==> src/rtl/count_tracker_pkg.sv <==
// Shared types and constants for the count_tracker monitor and its step classifier.
`default_nettype none

package count_tracker_pkg;

    typedef enum logic [1:0] {
        UNLOCKED = 2'd0,
        LOCKED   = 2'd1,
        FAULT    = 2'd2
    } state_t;

    localparam logic [1:0] DIR_HOLD = 2'b00;
    localparam logic [1:0] DIR_UP   = 2'b01;
    localparam logic [1:0] DIR_DN   = 2'b10;
    localparam logic [1:0] DIR_ILL  = 2'b11;

    localparam logic [7:0] ERR_CNT_MAX = 8'd255;

endpackage

`default_nettype wire

==> src/rtl/count_tracker_step_classifier.sv <==
// step_classifier: combinational classification of one observed count transition.
`default_nettype none

module step_classifier
    import count_tracker_pkg::*;
#(
    parameter int WIDTH = 4
) (
    input  logic [WIDTH-1:0] last_i,
    input  logic [WIDTH-1:0] count_i,
    output logic [1:0]       dir_o,
    output logic             wrap_up_o,
    output logic             wrap_dn_o
);

    logic [WIDTH-1:0] delta;

    always_comb begin
        delta     = count_i - last_i;
        dir_o     = DIR_ILL;
        wrap_up_o = 1'b0;
        wrap_dn_o = 1'b0;
        // Up-step is tested before down-step so a 1-bit bus reads +1 as up.
        if (delta == '0) begin
            dir_o = DIR_HOLD;
        end else if (delta == WIDTH'(1)) begin
            dir_o     = DIR_UP;
            wrap_up_o = &last_i;
        end else if (&delta) begin
            dir_o     = DIR_DN;
            wrap_dn_o = (last_i == '0);
        end
    end

endmodule

`default_nettype wire

==> src/rtl/count_tracker.sv <==
// count_tracker: decodes an observed up/down count bus into steps and an extended
// position, tracking lock and declaring FAULT after repeated illegal jumps.
`default_nettype none

module count_tracker
    import count_tracker_pkg::*;
#(
    parameter int WIDTH     = 4,
    parameter int EXT_WIDTH = 8,
    parameter int ERR_LIMIT = 3
) (
    input  logic                 clk,
    input  logic                 reset_n,
    input  logic                 sample_valid,
    input  logic [WIDTH-1:0]     count_in,
    input  logic                 clear,
    output logic [EXT_WIDTH-1:0] position,
    output logic [1:0]           dir,
    output logic                 step_valid,
    output logic                 wrap_up,
    output logic                 wrap_dn,
    output logic                 err,
    output logic                 locked,
    output logic [7:0]           err_cnt
);

    localparam logic [3:0] C_ERR_LIMIT = 4'(ERR_LIMIT);

    state_t                state_q, state_d;
    logic [WIDTH-1:0]      last_q, last_d;
    logic [EXT_WIDTH-1:0]  pos_q, pos_d;
    logic [1:0]            dir_q, dir_d;
    logic                  step_q, step_d;
    logic                  wrap_up_q, wrap_up_d;
    logic                  wrap_dn_q, wrap_dn_d;
    logic                  err_q, err_d;
    logic                  locked_q, locked_d;
    logic [7:0]            err_cnt_q, err_cnt_d;
    logic [3:0]            cons_q, cons_d;

    logic [1:0]            w_dir;
    logic                  w_wrap_up;
    logic                  w_wrap_dn;

    step_classifier #(.WIDTH(WIDTH)) u_step_classifier (
        .last_i    (last_q),
        .count_i   (count_in),
        .dir_o     (w_dir),
        .wrap_up_o (w_wrap_up),
        .wrap_dn_o (w_wrap_dn)
    );

    always_comb begin
        state_d   = state_q;
        last_d    = last_q;
        pos_d     = pos_q;
        dir_d     = dir_q;
        step_d    = 1'b0;
        wrap_up_d = 1'b0;
        wrap_dn_d = 1'b0;
        err_d     = 1'b0;
        err_cnt_d = err_cnt_q;
        cons_d    = cons_q;

        // clear discards any coincident sample; position/dir/last are kept.
        if (clear) begin
            state_d   = UNLOCKED;
            err_cnt_d = '0;
            cons_d    = '0;
        end else if (sample_valid) begin
            case (state_q)
                UNLOCKED: begin
                    last_d  = count_in;
                    pos_d   = {{(EXT_WIDTH-WIDTH){1'b0}}, count_in};
                    dir_d   = DIR_HOLD;
                    step_d  = 1'b1;
                    state_d = LOCKED;
                end
                LOCKED: begin
                    last_d = count_in;
                    dir_d  = w_dir;
                    step_d = 1'b1;
                    if (w_dir == DIR_ILL) begin
                        err_d = 1'b1;
                        if (err_cnt_q != ERR_CNT_MAX) begin
                            err_cnt_d = err_cnt_q + 8'd1;
                        end
                        cons_d = cons_q + 4'd1;
                        if (cons_q + 4'd1 == C_ERR_LIMIT) begin
                            state_d = FAULT;
                        end
                    end else begin
                        cons_d = '0;
                        if (w_dir == DIR_UP) begin
                            pos_d     = pos_q + EXT_WIDTH'(1);
                            wrap_up_d = w_wrap_up;
                        end else if (w_dir == DIR_DN) begin
                            pos_d     = pos_q - EXT_WIDTH'(1);
                            wrap_dn_d = w_wrap_dn;
                        end
                    end
                end
                default: ;
            endcase
        end

        locked_d = (state_d == LOCKED);
    end

    always_ff @(posedge clk or negedge reset_n) begin
        if (!reset_n) begin
            state_q   <= UNLOCKED;
            last_q    <= '0;
            pos_q     <= '0;
            dir_q     <= DIR_HOLD;
            step_q    <= 1'b0;
            wrap_up_q <= 1'b0;
            wrap_dn_q <= 1'b0;
            err_q     <= 1'b0;
            locked_q  <= 1'b0;
            err_cnt_q <= '0;
            cons_q    <= '0;
        end else begin
            state_q   <= state_d;
            last_q    <= last_d;
            pos_q     <= pos_d;
            dir_q     <= dir_d;
            step_q    <= step_d;
            wrap_up_q <= wrap_up_d;
            wrap_dn_q <= wrap_dn_d;
            err_q     <= err_d;
            locked_q  <= locked_d;
            err_cnt_q <= err_cnt_d;
            cons_q    <= cons_d;
        end
    end

    assign position   = pos_q;
    assign dir        = dir_q;
    assign step_valid = step_q;
    assign wrap_up    = wrap_up_q;
    assign wrap_dn    = wrap_dn_q;
    assign err        = err_q;
    assign locked     = locked_q;
    assign err_cnt    = err_cnt_q;

endmodule

`default_nettype wire
==> config.mk <==
export PLATFORM = asap7
export DESIGN_NAME = count_tracker
export DESIGN_NICKNAME = d
export VERILOG_FILES = /design/src/rtl/count_tracker_pkg.sv /design/src/rtl/count_tracker_step_classifier.sv /design/src/rtl/count_tracker.sv
export SDC_FILE = /design/constraint.sdc
export NUM_CORES = 1
export LEC_CHECK = 0
export BUFFER_PORTS_ARGS = -buffer_cell BUFx2_ASAP7_75t_R
export CAP_MARGIN = 10
export CORE_UTILIZATION = 59
export CORNER = BC
export CTS_CLUSTER_DIAMETER = 20
export DETAILED_ROUTE_END_ITERATION = 7
export PLACE_DENSITY = 0.82
export SLEW_MARGIN = 20
export SYNTH_ARGS = -nofsm -noshare
export SYNTH_HDL_FRONTEND = slang
export SYNTH_HIERARCHICAL = 1
export SYNTH_MINIMUM_KEEP_SIZE = 0
export SYNTH_SLANG_ARGS = --single-unit
==> constraint.sdc <==
# times in ps, capacitances in fF
create_clock -name clk -period 550 [get_ports clk]
set_input_delay 137.5 -clock clk [delete_from_list [all_inputs] [get_ports clk]]
set_output_delay 137.5 -clock clk [all_outputs]
set_load 0.5 [all_outputs]
# Word level (Yosys, flattened, before mapping)
# Cells that the tools add are included.
dict set report word_totals {
  input_bits 8
  reg_bits 33
}
dict set report classes {
  n_reduce_logical 16
  n_eq_ne 10
  bitwise 1
  addsub 5
  muxes 45
}
# op count
set op_table {}
lappend op_table {{$mux 8} 8}
lappend op_table {{$mux 1} 24}
lappend op_table {{$add 8x1->8 const B} 2}
lappend op_table {{$mux 4} 4}
lappend op_table {{$pmux 8 s2} 1}
lappend op_table {{$mux 2} 6}
lappend op_table {{$reduce_and 4->1} 3}
lappend op_table {{$reduce_bool 2->1} 5}
lappend op_table {{$logic_not 4->1} 2}
lappend op_table {{$ne 8x8->1 const B} 1}
lappend op_table {{$pmux 2 s2} 2}
lappend op_table {{$sub 8x1->8 const B} 1}
lappend op_table {{$eq 2x1->1 const B} 3}
lappend op_table {{$reduce_and 3->1} 2}
lappend op_table {{$reduce_and 5->1} 1}
lappend op_table {{$add 4x1->4 const B} 1}
lappend op_table {{$eq 2x2->1 const B} 2}
lappend op_table {{$eq 4x1->1 const B} 1}
lappend op_table {{$eq 4x2->1 const B} 1}
lappend op_table {{$sub 4x4->4} 1}
lappend op_table {{$ne 3x3->1 const B} 1}
lappend op_table {{$logic_not 2->1} 1}
lappend op_table {{$ne 2x2->1 const B} 1}
lappend op_table {{$reduce_and 2->1} 1}
lappend op_table {{other kinds (2)} 2}

# Depth between registers and ports, before layout
# Gate-level depths: netlist (run 1).
dict set report depth {
  ltp_word 12
  ltp_mapped 17
  depth_no_buf 16
}

# Hierarchy
# Netlist (run 1), hierarchy kept.
# mod cells_each instances seq_area_each_um2 area_each_um2
set by_module_without_submodules {}
lappend by_module_without_submodules {count_tracker 204 1 12.510 28.489}
lappend by_module_without_submodules {step_classifier 45 1 0.000 4.884}

# Least setup slack after synthesis (run 1)
# OpenSTA, ideal clock, no wires.
dict set report synth_path {
  kind {in2reg}
  start {input port count_in[0]}
  end {register pos_q[4], in the netlist position[4]}
  required_ps 535.1
  t_arrival_ps 449.1
  setup_time_ps 14.9
  path_slack_ps 86.0
  path_stages 16
  n_path_buf 1
  cell_sequence {INVx1 -> AND2x2 -> FAx1 -> XNOR2x1 -> XNOR2x1 -> OR2x2 -> OR5x1 -> OA211x2 -> BUFx4f -> NAND2x1 -> INVx2 -> FAx1 -> AND3x1 -> AO32x1 -> XNOR2x2 -> AO32x1}
}
dict set report synth_between {
  elab_chain_len 9
  word_cells_on_any_way 16
  cone_classes {add/sub: 1; eq/ne: 6; mux: 6; reduce/logical: 3}
}
# element line
set synth_lines {}
lappend synth_lines {{from (decl)} count_tracker.sv:15} ;# input logic [WIDTH-1:0] count_in,
lappend synth_lines {{$sub 4x4->4 *} count_tracker_step_classifier.sv:19} ;# delta = count_i - last_i;
lappend synth_lines {{$reduce_and 4->1} count_tracker_step_classifier.sv:29} ;# end else if (&delta) begin
lappend synth_lines {{$mux 1} count_tracker_step_classifier.sv:29}
lappend synth_lines {{$mux 2} count_tracker_step_classifier.sv:26} ;# end else if (delta == WIDTH'(1)) begin
lappend synth_lines {{$mux 2 *} count_tracker_step_classifier.sv:24} ;# if (delta == '0) begin
lappend synth_lines {{net w_dir[0]} count_tracker.sv:41} ;# logic [1:0] w_dir;
lappend synth_lines {{$eq 2x1->1} count_tracker.sv:94} ;# if (w_dir == DIR_UP) begin
lappend synth_lines {{$mux 8} count_tracker.sv:94}
lappend synth_lines {{$mux 8} count_tracker.sv:83} ;# if (w_dir == DIR_ILL) begin
lappend synth_lines {{$pmux 8 s2} count_tracker.sv:71} ;# case (state_q)
lappend synth_lines {{to (signal assigned)} count_tracker.sv:126} ;# pos_q <= pos_d;
lappend synth_lines {{to (decl)} count_tracker.sv:31} ;# logic [EXT_WIDTH-1:0] pos_q, pos_d;
# Mark *: on every way through the listed nets, which the timed path passes. The rest lies on a longest branch. The select of a mux whose other input is x is not followed.
# A chain may end at the register's enable or synchronous reset.

# Worst setup path after layout (run 1)
# Ends and elaborated chain as after synthesis.

==> results of run 1 <==
-- report_power, final --
group | total (mW) | internal (mW) | switching (mW)
sequential | 0.0888 | 0.0744 | 0.0144
clock | 0.0723 | 0.0380 | 0.0343
combinational | 0.120 | 0.0572 | 0.0626
-- cells in the mapped netlist, drive strengths merged --
| cell type | n |
|---|---|
| AND4 | 6 |
| OA21 | 7 |
| AO221 | 1 |
| AO32 | 8 |
| AND2 | 14 |
| OAI21 | 6 |
| XNOR2 | 10 |
| NAND2 | 12 |
| INV | 45 |
| XOR2 | 1 |
| AO21 | 18 |
| AO22 | 4 |
| AOI21 | 5 |
| DFFASRHQN | 33 |
| OA22 | 1 |
| NOR2 | 4 |
| FA | 2 |
| OR3 | 15 |
| BUF | 10 |
| OR5 | 3 |
| OA211 | 4 |
| OAI22 | 1 |
| AO31 | 2 |
| AOI22 | 2 |
| AND3 | 24 |
| AOI211 | 1 |
| TIEHI | 1 |
| OR2 | 4 |
| NAND3 | 1 |
| OR4 | 4 |
-- flip-flops by register name (all words and copies together) (netlist names) --
name	cells
locked	1
err_cnt	8
wrap_dn	1
step_valid	1
last_q	4
cons_q	4
err	1
position	8
state_q	2
dir	2
wrap_up	1
-- cell type report --
class                   count  share of cell area
multi-input cells         160              0.4557
flip-flops and latches     33              0.3289
repair buffers             30             0.05749
inverters                  45             0.05443
well taps                  54             0.04140
tie cells                  33             0.03795
clock buffers               7             0.02185
clock inverters             1            0.002300
-- worst max-delay path by stage --
stage          depth (start not counted)                 endpoint
2_1_floorplan                         16  position[4]$_DFFE_PN0P_
3_3_place_gp                          16  position[4]$_DFFE_PN0P_
3_5_place_dp                          16  position[4]$_DFFE_PN0P_
4_1_cts                               16  position[4]$_DFFE_PN0P_
5_1_grt                               16  position[4]$_DFFE_PN0P_
6_report                              16  position[4]$_DFFE_PN0P_
-- cell families (layout without fill, tap and decap cells) --
logic type	count (synthesis)	count (layout)	share of synthesized area
adders and majority gates	2	2	0.01223
buffers and inverters	55	83	0.1044
xor gates and xnor gates	11	11	0.05417
DFF	33	33	0.3748
AOI/OAI and AO/OA	60	60	0.2071
and+or+nand+nor	87	87	0.2460
other	1	33	0.001311
-- per-stage QoR --
step | instance area (um^2) | setup slack, ps | cells | hold slack [ps] | utilization
6_report | 38.04 | 91.89 | 363 | 43.00 | 0.7002
5_1_grt | 38.04 | 80.70 | 363 | 43.96 | 0.7002
4_1_cts | 38.04 | 95.34 | 363 | 42.60 | 0.7002
3_5_place_dp | 37.12 | 55.25 | 355 | 42.29 | 0.6833
3_3_place_gp | 37.12 | 61.59 | 355 | 42.08 | 0.6833
2_1_floorplan | 34.77 | 86.02 | 281 | 40.44 | -
-- cells in the final DEF, fill, tap and decap left out, types with 2 or more instances in the layout --
master | Yosys | routed
AND2x2 | 14 | 14
AND3x1 | 21 | 21
AND3x2 | 2 | 2
AND4x1 | 3 | 3
AND4x2 | 3 | 3
AO21x1 | 15 | 15
AO21x2 | 3 | 3
AO22x1 | 4 | 4
AO31x2 | 2 | 2
AO32x1 | 8 | 8
AOI21x1 | 5 | 5
AOI22x1 | 2 | 2
BUFx12 | 0 | 2
BUFx2 | 1 | 35
DFFASRHQNx1 | 33 | 33
FAx1 | 2 | 2
INVx1 | 41 | 41
INVx2 | 3 | 3
NAND2x1 | 11 | 11
NOR2x1 | 4 | 4
OA211x2 | 4 | 4
OA21x2 | 7 | 7
OAI21x1 | 6 | 6
OR2x2 | 4 | 4
OR3x1 | 14 | 14
OR4x1 | 4 | 4
OR5x1 | 3 | 3
TIEHIx1 | 1 | 33
XNOR2x1 | 3 | 3
XNOR2x2 | 7 | 7
-- routing by layer --
metal	up-vias	GRT usage
M7	-	0
M6	0	0
M3	174	0.1759
M4	20	0.03261
M1	929	-
M2	1362	0.2073
M5	0	0.02063
==> results.txt, run 1 <==
The cell count after synthesis is roughly 250. The reg-to-reg critical path startpoint is last_q[0]$_DFFE_PN0P_. The normalized max-slew margin came out at 0.6665. The delay of the slowest critical-path stage is 39 ps. The critical path arrival came out at 483 ps.

The final critical delay including setup and external delays came out at 458.1 ps. The startpoint of the tightest hold check path is err_cnt[7]$_DFFE_PN0P_. The DRC marker count from the first detailed-route iteration came out at 28. The M3 wirelength from detailed routing is 292 um.

In this run the critical register-to-register path is captured at position[4]$_DFFE_PN0P_. The analysis attributes to cell leakage a power of 19.07 nW. The number of max-slew violations in the final report came out at 0.

The mapped cell area is ~33 um^2. The ratio of total power to cell area is 7385 nW/um^2. The number of placement rows is 27.

The count of nets left with antenna violations once routing finished came out at 0. The count of unique library cells instantiated by Yosys is 42. Counting flops and latches in the post-synthesis netlist gives 33. After routing, the total negative slack on setup checks comes to 0 ps. The run finished with clean final reports. The clock skew after layout came out at 3.465 ps. The setup slack of the most critical reg-to-reg path is 152 ps. The worst setup path is of the primary input to flip-flop kind. The number of cells on the worst reg-to-reg path came out at 15.

The number of gates resized after CTS was 0. At the pin with the least slew margin, the transition time is 106.7 ps. The critical path goes through BUFx2, INVx1, AND2x2, FAx1, XNOR2x1, XNOR2x2, OR3x1, AO32x1, OA211x2, NAND2x1, INVx2, FAx1, AND3x1, AO32x1, XNOR2x2, AO32x1.

The clock latency on the worst-skew pair is between 30 and 40 ps. The hold violation total from the final report is 0. The area share of the largest cell type after synthesis came out at 0.3748. The via count of the first global-routing pass was approximately 2300. The kind of start point of the critical path is a primary input. Summing all multi-input logic gate instances after layout gives about 17 um^2. The initial utilization of the core area, before any placement, comes to 0.6143.

The deepest level of the CTS H-tree is 2. The wire length after detailed routing is 610 um. The number of endpoints failing setup at the final stage came out at 0. The first-pass iteration count of the detailed router came out at 2. 31 I/O pins were placed. The ratio of routed vias to standard cells is 6.846. The fill cell instance count of the final layout came out at 304. Signal routing reaches up to M5. Setup repair after global routing left no endpoint under its margin.

The estimated wirelength of the detail-placed design is around 460 um. The core area is 54.33 um^2. The post-CTS setup-driven buffer insertion count is 0. After clock tree synthesis, the clock-pin slew on the worst setup and hold paths is 26 ps. The longest clock path from root to sink contains 2 buffers. The count of hold buffers inserted by post-cts repair is 0. After detailed routing, the M4 layer carries around 67 um of wire.

For the worst setup path, the data required time is 575 ps. Routability-driven placement finished with a final weighted congestion of 0.5544. The worst setup path is captured at a flip-flop. The first global-routing pass estimated between 1 and 1.5 mm of wire.

The buffer and inverter count on the worst path is 3. The cell accounting for the most synthesized area is DFFASRHQNx1. The class of the tightest hold or removal check is flip-flop to flip-flop. For this design, the slowest cell found on the critical path is OA211x2. In the post-synthesis netlist, the biggest area contributors are DFFASRHQNx1 (37%), AND3x1 (5.5%), INVx1 (5.4%). For this block, wires on M2 add up to between 200 and 250 um. The synthesis warning total is 33. Tracing the worst setup path back leads to its startpoint at count_in[0]. The overall overflow remaining after global route is 0.

The total of max-cap violations is 0. The count of buffers added on input and output ports is 30. The worst ir drop on vdd came out at between 1.5 and 2 mV. The register cell area after layout is around 13 um^2. The post-route clock period utilization is 0.8329. The share of the Yosys chip area taken by registers is 0.3748. The die span in x came out at between 9 and 10 um. The net total in the final layout came out at ~320. The overall power consumption came out at 280.9 uW. The post-detailed-route DRC marker count came out at 0.

0 antenna diodes ended up in the layout. The tree is rooted in a BUFx2. For this run, the total global-route usage over all layers was measured as 0.08935. Broken down by cell family, the worst path's largest delay share belongs to compound AO/OA/AOI/OAI gates. The pin count of the biggest net entering global routing is 34. Compared with the post-synthesis result, the final layout area differs by 13.98%.

For hold timing, the worst endpoint is err_cnt[7]$_DFFE_PN0P_. The library cell appearing most often on the critical path is AO32x1. The average cell area after synthesis came out at approximately 0.13 um^2.

The CTS buffer count came out at 5. In this run the worst path has a maximum fanout of 10. The number of cells traversed by the worst hold path came out at 1.

Dividing the detail-routed wire length by the instance count gives 1.680 um. The total via count after detailed routing came out at 2485. The proportion of layout cells with a drive suffix above 1 is 0.3010. TritonCTS built the clock tree. The sink count of the clock tree came out at 33.

The highest clock rate came out at 2183 MHz. In this run the vertical extent of the chip is around 9.5 um. The floorplan die area came out at around 90 um^2.
(Power assumes the default switching activity.)
==> run 2, diff against run 1 <==
==> constraint.sdc (replaced) <==
# times in ps, capacitances in fF
create_clock -name clk -period 430 [get_ports clk]
set_input_delay 107.5 -clock clk [delete_from_list [all_inputs] [get_ports clk]]
set_output_delay 107.5 -clock clk [all_outputs]
set_load 0.5 [all_outputs]
==> results.txt, run 2 (same netlist as run 1, synthesis figures left out) <==
The flow ran to the end, and the final reports show no timing, DRC or antenna violations. The setup slack after placement came out at -0.8811 ps (-56.13 ps). The die span in x is 9.521 um (unchanged). The DRC marker count from the first detailed-route iteration came out at 46 (+64%). The final estimated routing congestion in global placement came out at 0.5788 (+4.4%).

The effective utilization at floorplan is 0.6143 (unchanged). The worst setup path is launched from a primary input. The setup slack of the most critical reg-to-reg path came out at 55 ps (-96 ps). The placed instance count is 363 (+2.3%). The required time at the worst-slack endpoint is 455 ps (-120 ps).

On the critical path, the stage with the largest delay is an instance of OA211x2. The remaining antenna violation count after routing was 0 (unchanged). The hold violation total from the final report is 0 (unchanged).

The slew at the pin closest to its max-slew limit is 107.8 ps (+1.083 ps). The count of hold buffers inserted by post-cts repair came out at 0 (unchanged). The CTS tree is done.

The overall overflow remaining after global route was 0 (unchanged). The via count of the first global-routing pass is 2310 (+0.83%). The wire length after detailed routing is 619 um (+1.5%). The pin count of the biggest net entering global routing came out at 34 (unchanged). The tree is rooted in a BUFx2. The floorplan die area came out at 90.65 um^2 (unchanged).

The sort of element at the end of the critical path is a flip-flop. The first-pass iteration count of the detailed router came out at 3 (+1). The biggest fanout along the worst timing path is 9 (-1). The number of port buffers is 30 (unchanged). The estimated wirelength of the detail-placed design is 474.1 um (+3.8%). The deepest clock path buffer count is 2 (unchanged). The post-detailed-route DRC marker count came out at 0 (unchanged). In this run the worst hold path is classified as flip-flop to flip-flop. The count of pins on the block boundary was 31 (unchanged). The critical setup path kind is primary input to flip-flop. The ratio of routed vias to standard cells came out at 6.925 (+1.2%). The worst-case setup margin in the final layout is 36.56 ps (-55.33 ps). The clock skew after layout is 3.202 ps (-0.2631 ps). The deepest level of the CTS H-tree was 2 (unchanged). The library cell used most frequently in the layout, excluding fill and tap cells, is INVx1. The proportion of layout cells with a drive suffix above 1 is 0.3218 (+0.02080). The normalized max-slew margin came out at 0.6631 (-0.003384).

The worst hold slack after final layout was 43.18 ps (+0.1808 ps). The ratio of total power to cell area came out at 9144 nW/um^2 (+24%). The static leakage came out at 19.73 nW (+3.4%). The critical path goes through BUFx2, INVx1, AND2x2, FAx1, XNOR2x1, XNOR2x2, OR3x1, AO32x1, OA211x2, BUFx3, AND4x2, OA211x2, NAND2x1, OR4x1, AND3x2. The critical path arrival came to 419 ps (-64 ps). The post-CTS setup-driven buffer insertion count came out at 0 (unchanged). The number of max-slew violations in the final report came out at 0 (unchanged).

The post-route clock period utilization is 0.9150. The relative area change from synthesis to final layout is 15.73%. The number of placement rows is 27 (unchanged). The delay of the slowest critical-path stage came to 32 ps (-7 ps). The clock latency on the worst-skew pair was 39 ps (about the same).

The worst ir drop on vdd is 2.500 mV (+52%). By instance count, the cell type seen most on the critical path is OA211x2. The routed length per instance is 1.668 um (-0.71%).

Setup repair after global routing left no endpoint under its margin. The die height came out at 9.521 um (unchanged). The number of cells upsized or downsized after cts is 0 (unchanged). The total via count after detailed routing came to 2569 (+3.4%). The core area is 54.33 um^2 (unchanged). The number of antenna repair diodes is 0 (unchanged).

The sink count of the clock tree is 33 (unchanged). The all-layer global routing usage is 0.08844 (-0.0009093). The register clock-pin slew on the reported worst setup and hold paths is 25 ps (about the same). The library cells used most frequently in the layout, excluding fill and tap cells, are INVx1 (41), BUFx2 (35), DFFASRHQNx1 (33), TIEHIx1 (33), AND3x1 (21). The total of max-cap violations came out at 0 (unchanged). The final critical delay including setup and external delays came out at 393.4 ps.

The CTS buffer count came to 5 (unchanged). The number of cells in the finished layout apart from fillers is 371 (+2.2%). The net total in the final layout came out at 326 (+2.5%). The global-route wire length before repair came out at 1.029 mm (-0.77%). Derived from the worst setup path, the maximum achievable clock frequency is 2542 MHz. The number of endpoints failing setup at the final stage came to 0 (unchanged).
-- run 2: through the flow --
step           total power, mW  utilization  area [um^2]  setup TNS [ps]
2_1_floorplan           0.2486            -        34.83               0
3_3_place_gp            0.2758       0.6973        37.88               0
3_5_place_dp            0.2770       0.6973        37.88          -1.336
4_1_cts                 0.3524       0.7110        38.62               0
5_1_grt                 0.3647       0.7110        38.62               0
6_report                0.3531       0.7110        38.62               0
-- run 2: worst max-delay path, delay by kind of cell --
kind                       cells  cell delay (ps)
buffers and inverters          3               39
AOI/OAI and AO/OA              3               85
adders and majority gates      1               22
and+or+nand+nor                6              109
xor gates and xnor gates       2               52
-- run 2: power breakdown --
part           switching, mW  total [mW]  internal, mW
combinational         0.0823       0.163        0.0803
clock                 0.0435      0.0774        0.0339
sequential            0.0180       0.113        0.0951
total                  0.144       0.353         0.209
-- run 2: worst paths after layout --
| path | startpoint | endpoint | depth (start not counted) |
|---|---|---|---|
| worst max-delay path | count_in[0] | err_cnt[5]$_DFFE_PN0P_ | 15 |
| worst min-delay path | cons_q[2]$_DFFE_PN0P_ | cons_q[2]$_DFFE_PN0P_ | 1 |
| worst max register to register | last_q[0]$_DFFE_PN0P_ | err_cnt[5]$_DFFE_PN0P_ | 14 |
| worst min register to register | cons_q[2]$_DFFE_PN0P_ | cons_q[2]$_DFFE_PN0P_ | 1 |
| max in group asynchronous | reset_n | position[2]$_DFFE_PN0P_ | 1 |
| min in group asynchronous | reset_n | cons_q[1]$_DFFE_PN0P_ | 1 |
-- run 2: per-layer routing --
| metal | wire length (um) | global-route usage | vias to the layer above | share of wire |
|---|---|---|---|---|
| M5 | 16 | 0.02543 | 0 | 0.026 |
| M7 | 0 | 0 | - | 0 |
| M2 | 225 | 0.2009 | 1412 | 0.36 |
| M4 | 72 | 0.02848 | 20 | 0.12 |
| M3 | 305 | 0.1774 | 193 | 0.49 |
| M6 | 0 | 0 | 0 | 0 |
| M1 | - | - | 944 | - |
-- run 2: layout make-up --
type	instances	area, um^2
Clock buffer	6	0.5978
Clock inverter	2	0.1458
Fill cell	298	15.70
Inverter	45	2.070
Multi-Input combinational cell	160	17.39
Sequential cell	33	12.51
Tap cell	54	1.575
Tie cell	33	1.443
Timing Repair Buffer	38	2.887
